File: config.mk
export PLATFORM = ihp-sg13g2
export DESIGN_NAME = flatten_stream
export DESIGN_NICKNAME = d
export VERILOG_FILES = /design/src/rtl/flatten_stream.sv
export SDC_FILE = /design/constraint.sdc
export NUM_CORES = 1
export LEC_CHECK = 0
export ABC_AREA = 1
export BUFFER_PORTS_ARGS = -buffer_cell sg13g2_buf_4
export CORE_MARGIN = 35
export CORE_UTILIZATION = 43
export DETAILED_ROUTE_END_ITERATION = 16
export RECOVER_POWER = 25
export SLEW_MARGIN = 30
export SYNTH_ARGS = -nofsm -noshare
export SYNTH_HDL_FRONTEND = slang
export SYNTH_SLANG_ARGS = --single-unit
File: constraint.sdc
create_clock -name clock -period 2.68 [get_ports clock]
set_input_delay 0.134 -clock clock [delete_from_list [all_inputs] [get_ports clock]]
set_output_delay 0.134 -clock clock [all_outputs]
set_load 0.02 [all_outputs]
File: src/rtl/flatten_stream.sv
// -----------------------------------------------------------------------------
// flatten_stream
//
// Sequential flattener between the pooling output buffer and the FC layer.
// Reads the pooled feature maps one element per cycle and re-emits them as a
// 1D stream over a valid/ready handshake. Each element carries its flattened
// index and a last marker.
//
// Ordering (latched when a start is accepted):
//   order_mode = 0 : channel-major (feature, row, col), col fastest
//   order_mode = 1 : spatial-major (row, col, feature), feature fastest
//
// Optional feature macro: FLATTEN_RELU_EN
//   When defined, negative elements are clamped to 0 as they enter the
//   output FIFO. When undefined, data passes through unmodified.
//
// Ports:
//   clock, reset       rising-edge clock, synchronous active-high reset
//   flatten_start      one-cycle pulse that starts a pass (IDLE only)
//   order_mode         ordering select, sampled at accepted start
//   rd_en              read strobe to the pooled buffer
//   rd_feature/row/col read address
//   rd_data            read data, valid one cycle after rd_en
//   out_valid/ready    output handshake
//   out_data           flattened element (signed)
//   out_index          position in the flattened vector
//   out_last           marks index FLATTENED_LENGTH-1
//   busy               high from accepted start until done
//   done               one-cycle pulse after the last element handshakes
// -----------------------------------------------------------------------------
module flatten_stream #(
    parameter int NUM_FEATURES     = 3,
    parameter int POOLED_HEIGHT    = 12,
    parameter int POOLED_WIDTH     = 12,
    parameter int DATA_WIDTH       = 8,
    parameter int FLATTENED_LENGTH = NUM_FEATURES * POOLED_HEIGHT * POOLED_WIDTH,
    parameter int IDX_WIDTH        = (FLATTENED_LENGTH > 1) ? $clog2(FLATTENED_LENGTH) : 1,
    // Derived address widths; kept at least 1 bit for degenerate dimensions.
    parameter int FEAT_WIDTH       = (NUM_FEATURES  > 1) ? $clog2(NUM_FEATURES)  : 1,
    parameter int ROW_WIDTH        = (POOLED_HEIGHT > 1) ? $clog2(POOLED_HEIGHT) : 1,
    parameter int COL_WIDTH        = (POOLED_WIDTH  > 1) ? $clog2(POOLED_WIDTH)  : 1
) (
    input  logic                         clock,
    input  logic                         reset,
    input  logic                         flatten_start,
    input  logic                         order_mode,
    output logic                         rd_en,
    output logic [FEAT_WIDTH-1:0]        rd_feature,
    output logic [ROW_WIDTH-1:0]         rd_row,
    output logic [COL_WIDTH-1:0]         rd_col,
    input  logic signed [DATA_WIDTH-1:0] rd_data,
    output logic                         out_valid,
    input  logic                         out_ready,
    output logic signed [DATA_WIDTH-1:0] out_data,
    output logic [IDX_WIDTH-1:0]         out_index,
    output logic                         out_last,
    output logic                         busy,
    output logic                         done
);

    if (FLATTENED_LENGTH != NUM_FEATURES * POOLED_HEIGHT * POOLED_WIDTH) begin : g_len_check
        $error("flatten_stream: FLATTENED_LENGTH inconsistent with NUM_FEATURES*POOLED_HEIGHT*POOLED_WIDTH");
    end

    typedef enum logic [1:0] {IDLE, RUN, DRAIN, DONE} state_t;

    state_t                         state_r;
    logic                           mode_r;
    logic [FEAT_WIDTH-1:0]          feat_r;
    logic [ROW_WIDTH-1:0]           row_r;
    logic [COL_WIDTH-1:0]           col_r;
    logic [IDX_WIDTH-1:0]           issue_idx_r;
    logic                           inflight_r;
    logic [IDX_WIDTH-1:0]           infl_idx_r;
    logic                           infl_last_r;
    logic                           busy_r;
    logic                           done_r;

    // Two-entry output FIFO; index and last travel alongside the data.
    logic signed [DATA_WIDTH-1:0]   data_mem_r [2];
    logic [IDX_WIDTH-1:0]           idx_mem_r  [2];
    logic                           last_mem_r [2];
    logic                           wr_ptr_r;
    logic                           rd_ptr_r;
    logic [1:0]                     count_r;

    logic                           pop_s;
    logic                           push_s;
    logic [2:0]                     occ_s;
    logic                           rd_en_s;
    logic                           issue_last_s;
    logic                           feat_wrap_s;
    logic                           row_wrap_s;
    logic                           col_wrap_s;
    logic [FEAT_WIDTH-1:0]          feat_nxt_s;
    logic [ROW_WIDTH-1:0]           row_nxt_s;
    logic [COL_WIDTH-1:0]           col_nxt_s;
    logic signed [DATA_WIDTH-1:0]   push_data_s;

    assign pop_s        = (count_r != 2'd0) && out_ready;
    assign push_s       = inflight_r;
    // Occupancy after this cycle's pop, counting the read already in flight.
    assign occ_s        = 3'(count_r) + 3'(inflight_r) - 3'(pop_s);
    assign rd_en_s      = (state_r == RUN) && (occ_s < 3'd2);
    assign issue_last_s = (issue_idx_r == IDX_WIDTH'(FLATTENED_LENGTH - 1));
    assign feat_wrap_s  = (feat_r == FEAT_WIDTH'(NUM_FEATURES - 1));
    assign row_wrap_s   = (row_r  == ROW_WIDTH'(POOLED_HEIGHT - 1));
    assign col_wrap_s   = (col_r  == COL_WIDTH'(POOLED_WIDTH - 1));

`ifdef FLATTEN_RELU_EN
    assign push_data_s  = rd_data[DATA_WIDTH-1] ? '0 : rd_data;
`else
    assign push_data_s  = rd_data;
`endif

    // Next read address: nested wrap counters whose nesting depends on mode.
    always_comb begin
        feat_nxt_s = feat_r;
        row_nxt_s  = row_r;
        col_nxt_s  = col_r;
        if (mode_r == 1'b0) begin
            if (!col_wrap_s) begin
                col_nxt_s = col_r + COL_WIDTH'(1);
            end else begin
                col_nxt_s = '0;
                if (!row_wrap_s) begin
                    row_nxt_s = row_r + ROW_WIDTH'(1);
                end else begin
                    row_nxt_s  = '0;
                    feat_nxt_s = feat_wrap_s ? '0 : feat_r + FEAT_WIDTH'(1);
                end
            end
        end else begin
            if (!feat_wrap_s) begin
                feat_nxt_s = feat_r + FEAT_WIDTH'(1);
            end else begin
                feat_nxt_s = '0;
                if (!col_wrap_s) begin
                    col_nxt_s = col_r + COL_WIDTH'(1);
                end else begin
                    col_nxt_s = '0;
                    row_nxt_s = row_wrap_s ? '0 : row_r + ROW_WIDTH'(1);
                end
            end
        end
    end

    // Control FSM, address counters, in-flight read tracking, busy/done.
    always_ff @(posedge clock) begin
        if (reset) begin
            state_r     <= IDLE;
            mode_r      <= 1'b0;
            feat_r      <= '0;
            row_r       <= '0;
            col_r       <= '0;
            issue_idx_r <= '0;
            inflight_r  <= 1'b0;
            infl_idx_r  <= '0;
            infl_last_r <= 1'b0;
            busy_r      <= 1'b0;
            done_r      <= 1'b0;
        end else begin
            inflight_r  <= rd_en_s;
            infl_idx_r  <= issue_idx_r;
            infl_last_r <= issue_last_s;
            case (state_r)
                IDLE: begin
                    done_r <= 1'b0;
                    if (flatten_start) begin
                        state_r     <= RUN;
                        mode_r      <= order_mode;
                        feat_r      <= '0;
                        row_r       <= '0;
                        col_r       <= '0;
                        issue_idx_r <= '0;
                        busy_r      <= 1'b1;
                    end else begin
                        state_r <= IDLE;
                    end
                end
                RUN: begin
                    if (rd_en_s) begin
                        feat_r      <= feat_nxt_s;
                        row_r       <= row_nxt_s;
                        col_r       <= col_nxt_s;
                        issue_idx_r <= issue_idx_r + IDX_WIDTH'(1);
                        state_r     <= issue_last_s ? DRAIN : RUN;
                    end else begin
                        state_r <= RUN;
                    end
                end
                DRAIN: begin
                    if (pop_s && out_last) begin
                        state_r <= DONE;
                        busy_r  <= 1'b0;
                        done_r  <= 1'b1;
                    end else begin
                        state_r <= DRAIN;
                    end
                end
                DONE: begin
                    state_r <= IDLE;
                    done_r  <= 1'b0;
                end
                default: begin
                    state_r <= IDLE;
                    busy_r  <= 1'b0;
                    done_r  <= 1'b0;
                end
            endcase
        end
    end

    // Output FIFO: push the returning read, pop on handshake.
    always_ff @(posedge clock) begin
        if (reset) begin
            data_mem_r[0] <= '0;
            data_mem_r[1] <= '0;
            idx_mem_r[0]  <= '0;
            idx_mem_r[1]  <= '0;
            last_mem_r[0] <= 1'b0;
            last_mem_r[1] <= 1'b0;
            wr_ptr_r      <= 1'b0;
            rd_ptr_r      <= 1'b0;
            count_r       <= 2'd0;
        end else begin
            if (push_s) begin
                data_mem_r[wr_ptr_r] <= push_data_s;
                idx_mem_r[wr_ptr_r]  <= infl_idx_r;
                last_mem_r[wr_ptr_r] <= infl_last_r;
                wr_ptr_r             <= ~wr_ptr_r;
            end else begin
                wr_ptr_r <= wr_ptr_r;
            end
            rd_ptr_r <= pop_s ? ~rd_ptr_r : rd_ptr_r;
            count_r  <= count_r + 2'(push_s) - 2'(pop_s);
        end
    end

    assign rd_en      = rd_en_s;
    assign rd_feature = feat_r;
    assign rd_row     = row_r;
    assign rd_col     = col_r;
    assign out_valid  = (count_r != 2'd0);
    assign out_data   = data_mem_r[rd_ptr_r];
    assign out_index  = idx_mem_r[rd_ptr_r];
    assign out_last   = last_mem_r[rd_ptr_r];
    assign busy       = busy_r;
    assign done       = done_r;

endmodule

# Yosys cells after proc, flatten, opt, wreduce, memory -nomap -nowiden
# Memory sizes are Yosys's and may differ from the RTL's. A register that Yosys moved wholly into a read port is not among the register bits.
# Cells that the tools add are included.
op_classes:
  bitwise: 2
  eq_ne: 13
  n_lt_le_gt_ge: 1
  add_sub_neg: 8
  n_reduce_logical: 18
  muxes: 52
ops:
  columns: ["cell", "count"]
  rows:
  - ["$mux W4", 10]
  - ["$mux W9", 3]
  - ["$mux W1", 23]
  - ["$pmux W9 S2", 1]
  - ["$mux W2", 8]
  - ["$pmux W4 S2", 2]
  - ["$add A9 B1 Y9 const B", 1]
  - ["$eq A9 B9 Y1 const B", 1]
  - ["$ne A3 B3 Y1 const B", 3]
  - ["$reduce_or A9 Y1", 1]
  - ["$add A4 B1 Y4 const B", 2]
  - ["$eq A4 B4 Y1 const B", 2]
  - ["$mux W8", 1]
  - ["$pmux W2 S4", 1]
  - ["$reduce_bool A2 Y1", 4]
  - ["$reduce_or A8 Y1", 1]
  - ["$eq A2 B2 Y1 const B", 3]
  - ["$ne A2 B2 Y1 const B", 3]
  - ["$reduce_and A3 Y1", 2]
  - ["$reduce_and A5 Y1", 1]
  - ["$pmux W1 S2", 2]
  - ["$pmux W2 S2", 1]
  - ["$reduce_and A2 Y1", 2]
  - ["$reduce_and A4 Y1", 1]
  - ["other kinds (12)", 15]
totals:
  wordCells: 111
  mem_bits_rw: 36
  memories: 3
  in_bits: 13
  regBits: 39
mem_list:
  columns: ["memory", "depth", "word_bits", "rd", "rd_ports_with_merged_regs", "wr", "line_no", "text"]
  rows:
  - ["idx_mem_r", 2, 9, 1, 1, 2, "81", "logic [IDX_WIDTH-1:0] idx_mem_r [2];"]
  - ["data_mem_r", 2, 8, 1, 1, 2, "80", "logic signed [DATA_WIDTH-1:0] data_mem_r [2];"]
  - ["last_mem_r", 2, 1, 1, 1, 2, "82", "logic last_mem_r [2];"]

# Longest topological paths before layout
# Gate-level depths: netlist (run 1).
depth:
  word_depth: 7
  mapped_depth: 10
  mapped_depth_nobuf: 10

# Worst setup path before layout (run 1)
# Ideal clock, no wire load.
synth_timing:
  path_kind: "reg-to-reg"
  startpoint: "register col_r[0] (netlist: rd_col[0])"
  endpoint: "register feat_r[1] (netlist: rd_feature[1])"
  n_path_buf: 0
  required_time_ns: 2.551
  path_stages_with_launch: 9
  path_slack_ns: 1.593
  arrival_time_ns: 0.957
  cell_sequence: "dfrbpq_1 -> nand2_1 -> nor2_1 -> a21oi_1 -> o21ai_1 -> nand2_1 -> inv_1 -> nor2_1 -> nor3_1"
synth_between:
  elab_chain_len: 3
synth_rtl:
  columns: ["item", "line_no", "text"]
  rows:
  - ["start: declaration", "71", "logic [COL_WIDTH-1:0] col_r;"]
  - ["start signal: assignment", "185", "col_r <= col_nxt_s;"]
  - ["$eq A4 B4 Y1", "108", "assign col_wrap_s = (col_r == COL_WIDTH'(POOLED_WIDTH - 1));"]
  - ["$ne A3 B3 Y1 (no source line)", null, null]
  - ["$reduce_and A5 Y1 (no source line)", null, null]
  - ["end signal: assignment", "183", "feat_r <= feat_nxt_s;"]
  - ["end: declaration", "69", "logic [FEAT_WIDTH-1:0] feat_r;"]
# No other way between the ends.
# A chain may end at the register's enable or synchronous reset.

==> results of run 1 <==
-- state kept, by name (all words and copies together) (netlist names), 2 cells and up, named ones only --
register and cells:
count_r 2, idx_mem_r 18, rd_feature 2, infl_idx_r 9
state_r 2, data_mem_r 16, issue_idx_r 9, rd_col 4
rd_row 4, last_mem_r 2
-- per-stage QoR --
step	area, um2	worst slack, ns	hold slack (ns)	util (%)
6_report	8040	1.15	0.0145	56.5
5_1_grt	8040	0.977	0.0179	56.5
2_1_floorplan	6890	1.59	0.233	-
3_5_place_dp	7580	1.31	0.280	53.2
3_3_place_gp	7580	1.38	0.275	53.2
4_1_cts	8140	1.10	0.00450	57.2
-- layer usage --
layer | wire length [um] | GRT usage, %
Metal4 | 31 | 0
Metal5 | 0 | 0
Metal2 | 6140 | 10.3
Metal3 | 4820 | 6.78
-- tightest hold or removal path, cell delays in order --
cell     delay, ns
buf_4         0.06
o21ai_1       0.08
a21oi_1       0.04
-- power breakdown --
part	internal (mW)	switching, mW	total (mW)
Clock	0.453	0.289	0.742
Sequential	1.59	0.0205	1.61
Combinational	0.0686	0.123	0.191
-- Yosys cell counts --
| master | n |
|---|---|
| nand3_1 | 10 |
| nor3_1 | 11 |
| a21oi_1 | 21 |
| a221oi_1 | 1 |
| nor2b_1 | 6 |
| o21ai_1 | 64 |
| xnor2_1 | 2 |
| buf_1 | 11 |
| nor4_1 | 1 |
| tiehi | 1 |
| nand4_1 | 4 |
| nand2_1 | 88 |
| dfrbpq_1 | 76 |
| inv_2 | 3 |
| and2_1 | 3 |
| nor2_2 | 1 |
| xor2_1 | 1 |
| inv_4 | 2 |
| nand3b_1 | 1 |
| nand2_2 | 4 |
| nor2_1 | 36 |
| inv_1 | 61 |
| nand2b_1 | 3 |
| buf_4 | 1 |
-- kinds of logic after synthesis --
family / after synthesis
other: 1
buffers and inverters: 78
AND/OR/NAND/NOR: 168
XOR/XNOR: 3
flip-flops: 76
AO/OA/AOI/OAI: 86
-- cell type report --
cell class | instances | area share, %
clock buffer | 17 | 4.87
clock inverter | 4 | 0.271
inverter | 66 | 4.67
multi-input combinational | 257 | 26.7
sequential | 76 | 46.3
tie | 76 | 6.86
timing repair buffer | 72 | 10.3
-- worst paths after layout --
check                             start                endpoint  slack (ns)  cells past startpoint
setup / recovery                   flop            out_index[0]        1.15                      6
hold / removal               order_mode     mode_r$_SDFFE_PP0P_        0.01                      3
hold reg to reg   rd_ptr_r$_SDFFE_PP0P_   rd_ptr_r$_SDFFE_PP0P_        0.29                      1
setup reg to reg  state_r[0]$_SDFF_PP0_  rd_row[3]$_SDFFE_PP0P_        1.32                      9
==> out/qor.csv, run 1 <==
stage;metric;value;unit
sta;setup_viol;0;
synth;syn_avg_cell_area;15.4;um2
layout;final_cell_mix;88 x nand2_1, 76 x dfrbpq_1, 76 x tiehi;
clocking;h-tree-depth;4;
route;drt_pass1_iterations;4;
placement;placedCellCount;538;
worst_setup_path;cp_common_cell;buf_1;
synth;yosys.area.top_type;dfrbpq_1;
floorplanning;die_h;192;um
route;drt_iter0_drc;71;
clocking;cts_sinks;76;
worst_setup_path;critical_path.cell_chain;buf_1 > buf_1 > buf_1 > nand2_1 > o21ai_1 > buf_4;
power;peakVddDrop;3.26;mV
global_routing;grtUsageTotal;4.18;%
clocking;cts-resized-gates;0;
sta;setup_tns;0;ns
sta;slew-limit-headroom;87.9;%
worst_hold_path;hp-class;in -> reg;
clocking;postCtsSetupRepairBufs;0;
clocking;postCtsHoldBufs;9;
placement;portBuffers;44;
clocking;path_clk_slew;0.03;ns
synth;synth-simple-area-share;20.8;%
worst_setup_path;cp_top_family;buffers and inverters;
synth;ys_types;24;
global_routing;grt_pass1_wl;17800;um
sta;fin_skew;0.00504;ns
sta;fmax;654;MHz
sta;slew_viol_final;0;
worst_setup_path;critPathMaxStageDelay;0.25;ns
floorplanning;well_tap_count;0;
synth;syn_inst;412;
layout;drive_above_1_share;10.2;%
floorplanning;boundaryPins;45;
worst_setup_path;start_kind;flop;
power;p_per_area;316;mW/mm2
sta;finalCriticalPeriod;1.53;ns
floorplanning;start_util;44.6;%
synth;synth.top_cells.by_area;dfrbpq_1 59%, nand2_1 10%, o21ai_1 9.1%, inv_1 5.2%, nor2_1 4.1%;
layout;final_cells;568;
route;ant_nets;0;
synth;synth-xor-area-share;0.686;%
global_routing;grt_pass1_vias;2959;
synth;synth-seq-cells;76;
global_routing;grt_max_degree;17;
sta;finalHoldViolCount;0;
floorplanning;dieArea;0.0367;mm2
clocking;cts_buffers;17;
placement;hpwl;8770;um
sta;rsz0062_at_grt;no;
sta;worst_slew_pin_slew;0.304;ns
synth;ys.warnings.count;1;
route;dr_total_vias;2789;
worst_setup_path;cp_num_buf_inv;4;
floorplanning;num_rows;31;
layout;num-nets-final;579;
global_routing;grt_overflow;0;
layout;multiInputGateArea;0.00215;mm2
sta;layout_worst_path_cycle_share;57.0;%
synth;synth_compound_area_share;12.4;%
power;p_leak;425;nW
worst_setup_path;endpoint_kind;output pin;
worst_setup_path;arrival;1.39;ns
status;status;finished, violations left;
layout;final_common_cell;nand2_1;
worst_setup_path;critPathSlowestCell;dfrbpq_1;
synth;muxShareOfSynthArea;0;%
route;wirelength;11000;um
layout;area_growth;26.7;%
layout;ff_latch_area;0.00372;mm2
route;drc;0;
clocking;cts_root_buf;buf_4;
synth;synth_area;0.00635;mm2
power;p_total;2.54;mW
clocking;cts_max_path_buffers;2;
synth;ys_seq_area_share;58.6;%
sta;drv_fanout;1;
layout;antenna_cells;0;
global_routing;antenna_found_initial;0;
worst_setup_path;crit_path_max_fanout;8;
route;vias_per_cell;4.91;
worst_setup_path;crit_type;reg -> out;
placement;place_congestion;0.521;
synth;synth.top_cell.area_share;58.6;%
floorplanning;die_w;192;um
layout;nFillCells;788;
synth;synth_comb_area_leader;simple AND/OR/NAND/NOR gates;
floorplanning;coreArea;0.0142;mm2
flow_run;maxCapViolCount;0;
clocking;cts_tree;done;
status;violations;max-fanout violations;
worst_setup_path;worstPathRequired;2.55;ns
clocking;clock_latency;0.33;ns
route;wire_per_inst;19.3;um
No activity file was read; power rests on OpenSTA's default activity.
==> inputs of run 2 (changes only) <==
==> constraint.sdc (replaced) <==
create_clock -name clock -period 1.5 [get_ports clock]
set_input_delay 0.075 -clock clock [delete_from_list [all_inputs] [get_ports clock]]
set_output_delay 0.075 -clock clock [all_outputs]
set_load 0.02 [all_outputs]
==> run 2 against run 1 <==
The run still ends with max-fanout violations unresolved. Global-route usage increased by 0.058 points. Worst setup slack got worse by 1.0 ns. Hold slack improved by 0.010 ns. Critical path type unchanged. Largest cell class unchanged.
==> out/qor.csv, run 2 (synthesis gave the netlist of run 1 again) <==
stage;metric;value;unit
placement;portBuffers;44;
placement;place_congestion;0.520;
clocking;cts_sinks;76;
power;peakVddDrop;22.5;mV
floorplanning;well_tap_count;0;
sta;whs;0.0246;ns
worst_setup_path;arrival;1.27;ns
route;drc;0;
sta;fmax;741;MHz
layout;antenna_cells;0;
clocking;clock_latency;0.33;ns
worst_setup_path;start_kind;flop;
layout;drive_above_1_share;9.97;%
route;route.metal3.wl;4930;um
placement;hpwl;8940;um
worst_setup_path;crit_type;reg -> out;
worst_setup_path;crit_end;out_index[0];
clocking;path_clk_slew;0.03;ns
route;vias_per_cell;5.03;
floorplanning;start_util;44.6;%
route;drt_pass1_iterations;4;
worst_setup_path;worstPathRequired;1.42;ns
sta;finalHoldViolCount;0;
layout;largest_register_ff_count;18;
layout;area_growth;27.1;%
layout;final_common_cell;nand2_1;
clocking;cts-resized-gates;0;
clocking;cts_tree;done;
worst_hold_path;hp-class;in -> reg;
layout;final_cell_mix;89 x nand2_1, 76 x dfrbpq_1, 76 x tiehi;
worst_setup_path;r2r_slack;0.19;ns
global_routing;grtUsageTotal;4.24;%
route;wirelength;11200;um
global_routing;grt_overflow;0;
worst_setup_path;reg2reg_from;count_r[0]$_SDFF_PP0_;
global_routing;antenna_found_initial;0;
sta;fin_skew;0.00240;ns
clocking;postCtsHoldBufs;9;
floorplanning;num_rows;31;
route;dr_wl_metal4;83;um
floorplanning;boundaryPins;45;
sta;setup_viol;0;
clocking;postCtsSetupRepairBufs;0;
power;p_per_area;563;mW/mm2
floorplanning;coreArea;0.0142;mm2
clocking;cts_max_path_buffers;2;
global_routing;grt_pass1_vias;2980;
sta;setup_tns;0;ns
layout;num-nets-final;583;
power;p_leak;427;nW
layout;largest_register;idx_mem_r;
floorplanning;die_w;192;um
global_routing;grt_max_degree;17;
sta;slew-limit-headroom;89.4;%
route;wl_metal2;6160;um
worst_setup_path;worstReg2RegEnd;issue_idx_r[3]$_SDFFE_PP0P_;
worst_setup_path;crit_path_max_fanout;8;
sta;finalCriticalPeriod;1.35;ns
sta;rsz0062_at_grt;no;
route;dr_total_vias;2880;
floorplanning;die_h;192;um
sta;drv_fanout;1;
worst_setup_path;worstRegToRegCells;11;
layout;biggestRegsByFlops;idx_mem_r (18), data_mem_r (16);
worst_setup_path;endpoint_kind;output pin;
sta;layout_worst_path_cycle_share;90.0;%
route;wire_per_inst;19.5;um
worst_hold_path;holdPathStages;4;
status;status;finished, violations left;
clocking;cts_buffers;17;
flow_run;maxCapViolCount;0;
route;drt_iter0_drc;81;
global_routing;grt_pass1_wl;17800;um
sta;worst_slew_pin_slew;0.265;ns
clocking;h-tree-depth;4;
status;violations;max-fanout violations;
floorplanning;dieArea;0.0367;mm2
sta;slew_viol_final;0;
clocking;cts_root_buf;buf_4;
route;ant_nets;0;
run 2: changes by cell type in the layout (fill, tap and decap cells not counted):
cell,previous run,this run
inv_1,65,66
buf_1,32,35
inv_2,3,2
nand2_2,4,3
buf_4,32,33
nand2_1,88,89
run 2: per-layer routing:
metal / vias up / share of wire, % / GRT usage [%]
Metal5: - / 0 / 0
Metal4: 0 / 0.74 / 0
Metal3: 21 / 44 / 6.80
Metal2: 1239 / 55 / 10.5
Metal1: 1620 / - / -
run 2: worst min-delay path by stage:
stage / start / to / slack, ns
floorplan: rd_data[0] / data_mem_r[0][0]$_SDFFCE_PN0P_ / 0.17
global placement: rd_data[3] / data_mem_r[0][3]$_SDFFCE_PN0P_ / 0.24
detailed placement: rd_data[0] / data_mem_r[0][0]$_SDFFCE_PN0P_ / 0.25
CTS: out_ready / rd_ptr_r$_SDFFE_PP0P_ / 0.01
global route: reset / wr_ptr_r$_SDFFE_PP0P_ / 0.02
finish: reset / wr_ptr_r$_SDFFE_PP0P_ / 0.02
run 2: critical path, stage by stage (launching register included):
cell	delay (ns)
dfrbpq_1	0.26
buf_1	0.19
buf_1	0.20
nand2_1	0.08
o21ai_1	0.06
buf_4	0.14
run 2: cell type report:
cell class,count,area (um2)
Clock buffer,17,392
Sequential cell,76,3720
Tie cell,76,552
Fill cell,775,6160
Inverter,66,374
Timing Repair Buffer,76,865
Clock inverter,4,21.8
Multi-Input combinational cell,257,2150
run 2: metrics by stage:
step	area [um2]	total power, mW	setup WS, ns	utilization [%]	cells
finish	8070	4.54	0.150	56.7	572
global placement	7610	3.25	0.286	53.4	542
detailed placement	7610	3.26	0.245	53.4	542
CTS	8170	4.62	0.117	57.4	572
global route	8070	4.72	0.00821	56.7	572
floorplan	6890	3.11	0.413	-	487
run 2: power breakdown:
part / internal (mW) / switching, mW / total (mW)
sequential: 2.84 / 0.0354 / 2.87
combinational: 0.126 / 0.221 / 0.347
clock: 0.811 / 0.514 / 1.33
==> inputs of run 3 (changes only) <==
--- a/config.mk
+++ b/config.mk
@@ -5,7 +5,7 @@
 export SDC_FILE = /design/constraint.sdc
 export NUM_CORES = 1
 export LEC_CHECK = 0
-export ABC_AREA = 1
+export ABC_AREA = 0
 export BUFFER_PORTS_ARGS = -buffer_cell sg13g2_buf_4
 export CORE_MARGIN = 35
 export CORE_UTILIZATION = 43
==> run 3 against run 2 <==
The run still ends with max-fanout violations unresolved. Hold slack gained 0.011 ns. Register-to-register slack better by 0.07 ns. Clock power hardly changed. Global-route usage grew 0.14 points. Die area up 0.94%. Largest cell class unchanged.
==> out/qor.csv, run 3 <==
stage;metric;value;unit
route;vias_per_cell;5.36;
power;switching_share;15.8;%
synth;synth.top_cells.by_area;dfrbpq_1 58%, mux2_1 10%, nor2b_1 4.1%, a21oi_1 3.1%, a22oi_1 3.0%;
power;p_seq_share;63.7;%
clocking;path_clk_slew;0.03;ns
route;wire_per_inst;23.4;um
power;peakVddDrop;7.40;mV
worst_setup_path;worstReg2RegEnd;rd_row[0]$_SDFFE_PP0P_;
synth;syn_inst;340;
worst_hold_path;hp-class;in -> reg;
route;dr_total_vias;2674;
worst_setup_path;worstRegToRegCells;7;
floorplanning;start_util;45.1;%
clocking;cts_root_buf;buf_4;
placement;hpwl;9070;um
sta;setup_tns;0;ns
layout;largest_register;idx_mem_r;
power;p_leak;426;nW
clocking;cts_sinks;76;
worst_setup_path;crit_path_max_fanout;7;
sta;finalHoldViolCount;0;
floorplanning;boundaryPins;45;
route;wirelength;11700;um
route;route.metal3.wl;5130;um
synth;synth.top_cell.area_share;57.8;%
route;ant_nets;0;
worst_setup_path;reg2reg_from;count_r[0]$_SDFF_PP0_;
route;drc;0;
layout;antenna_cells;0;
worst_setup_path;worstPathRequired;1.42;ns
sta;finalCriticalPeriod;1.26;ns
synth;synth_area;0.00644;mm2
route;dr_wl_metal4;172;um
floorplanning;well_tap_count;0;
layout;biggestRegsByFlops;idx_mem_r (18), data_mem_r (16);
status;violations;max-fanout violations;
power;combPwrFrac;6.1;%
layout;drive_above_1_share;11.8;%
layout;final_cells;499;
layout;final_cell_mix;76 x dfrbpq_1, 76 x tiehi, 36 x mux2_1;
worst_setup_path;arrival;1.18;ns
synth;yosys.area.top_type;dfrbpq_1;
worst_setup_path;crit_type;reg -> out;
synth;synth-seq-cells;76;
layout;multiInputGateArea;0.00243;mm2
worst_setup_path;crit_end;rd_en;
synth;yosysMostFrequentCell;dfrbpq_1;
clocking;h-tree-depth;4;
clocking;clock_latency;0.33;ns
sta;drv_fanout;1;
floorplanning;dieArea;0.0370;mm2
power;switchingPower;0.696;mW
floorplanning;die_h;192;um
power;p_per_area;540;mW/mm2
global_routing;antenna_found_initial;0;
layout;largest_register_ff_count;18;
floorplanning;coreArea;0.0143;mm2
global_routing;grtUsageTotal;4.37;%
worst_setup_path;r2r_slack;0.26;ns
synth;synthFlopType;dfrbpq_1;
synth;syn_avg_cell_area;19.0;um2
global_routing;grt_pass1_wl;18200;um
clocking;cts_tree;done;
sta;slew_viol_final;0;
clocking;postCtsSetupRepairBufs;0;
worst_setup_path;endpoint_kind;output pin;
synth;ys_seq_area_share;57.8;%
clocking;cts_buffers;17;
synth;ys.warnings.count;1;
synth;synthTopCellsByCount;76 x dfrbpq_1, 36 x mux2_1, 30 x inv_1;
layout;ff_latch_area;0.00372;mm2
sta;layout_worst_path_cycle_share;83.8;%
route;drt_pass1_iterations;4;
global_routing;grt_max_degree;17;
sta;fin_skew;0.00276;ns
flow_run;maxCapViolCount;0;
sta;rsz0062_at_grt;no;
global_routing;grt_pass1_vias;2819;
sta;setup_viol;0;
placement;portBuffers;44;
floorplanning;num_rows;31;
clocking;cts_max_path_buffers;2;
sta;worst_slew_pin_slew;0.361;ns
placement;placedCellCount;469;
worst_setup_path;worstSetupStartpoint;count_r[0]$_SDFF_PP0_;
floorplanning;die_w;192;um
power;clockPowerShare;30.2;%
layout;area_growth;26.9;%
status;status;finished, violations left;
clocking;postCtsHoldBufs;9;
layout;num-nets-final;510;
sta;fmax;795;MHz
clocking;cts-resized-gates;0;
global_routing;grt_overflow;0;
power;p_int;3.72;mW
placement;place_congestion;0.504;
sta;slew-limit-headroom;85.6;%
synth;ys_types;34;
layout;nFillCells;772;
worst_setup_path;start_kind;flop;
route;drt_iter0_drc;146;
route;wl_metal2;6370;um
==> run 3: changes by cell type after synthesis, moves of 5 or more <==
cell / delta
nand2_1: -80
o21ai_1: -44
mux2_1: +36
inv_1: -31
nor2b_1: +23
a22oi_1: +18
nor2_1: -16
nand3_1: -5
==> run 3: cells by family after synthesis <==
group / count (synthesis) / synth area share, %
AOI/OAI and AO/OA: 64 / 9.79
xor gates and xnor gates: 6 / 1.35
buffers and inverters: 45 / 4.34
DFF: 76 / 57.8
muxes: 37 / 10.4
other: 1 / 0.113
and+or+nand+nor: 111 / 16.2
==> run 3: worst max-delay path: stages, from the launching register on <==
cell      delay, ns
dfrbpq_1       0.19
nor2b_1        0.11
nand2b_2       0.16
nand3_1        0.19
inv_4          0.08
buf_4          0.12
==> run 3: metrics by stage <==
stage	hold slack (ns)	utilization (%)	instance area, um2	setup slack, ns	total power [mW]
after floorplan	0.181	-	6990	0.374	3.00
after global placement	0.250	53.9	7710	0.348	3.10
after detailed placement	0.257	53.9	7710	0.277	3.10
after CTS	0.0270	57.9	8270	0.221	4.46
after global routing	0.0303	57.3	8180	0.135	4.56
final	0.0352	57.3	8180	0.243	4.42
==> run 3: worst min path at each step <==
stage / startpoint / endpoint / slack [ns] / cells after the start
CTS: flatten_start / state_r[0]$_SDFF_PP0_ / 0.03 / 4
finish: flatten_start / state_r[0]$_SDFF_PP0_ / 0.04 / 4
global placement: order_mode / mode_r$_SDFFE_PP0P_ / 0.25 / 3
global route: flatten_start / state_r[0]$_SDFF_PP0_ / 0.03 / 4
detailed placement: order_mode / mode_r$_SDFFE_PP0P_ / 0.26 / 3
floorplan: order_mode / mode_r$_SDFFE_PP0P_ / 0.18 / 2
==> run 3: area by class of cell <==
class	count	share of cell area (%)
Clock buffer	17	4.79
Multi-Input combinational cell	218	29.8
Sequential cell	76	45.5
Inverter	31	2.13
Tie cell	76	6.74
Timing Repair Buffer	77	10.8
Clock inverter	4	0.266
==> run 3: metal layers <==
layer	GRT usage (%)	vias to the layer above	part of all wire, %
Metal1	-	1471	-
Metal2	10.9	1185	55
Metal3	7.01	18	44
Metal4	0	0	1.5
Metal5	0	-	0
==> run 3: power by group through the flow <==
| stage | registers, mW | logic, mW | clock network [mW] |
|---|---|---|---|
| 6_report | 2.81 | 0.268 | 1.33 |
| 5_1_grt | 2.82 | 0.298 | 1.44 |
| 3_3_place_gp | 2.84 | 0.257 | 0 |
| 3_5_place_dp | 2.84 | 0.259 | 0 |
| 2_1_floorplan | 2.84 | 0.159 | 0 |
| 4_1_cts | 2.81 | 0.275 | 1.37 |
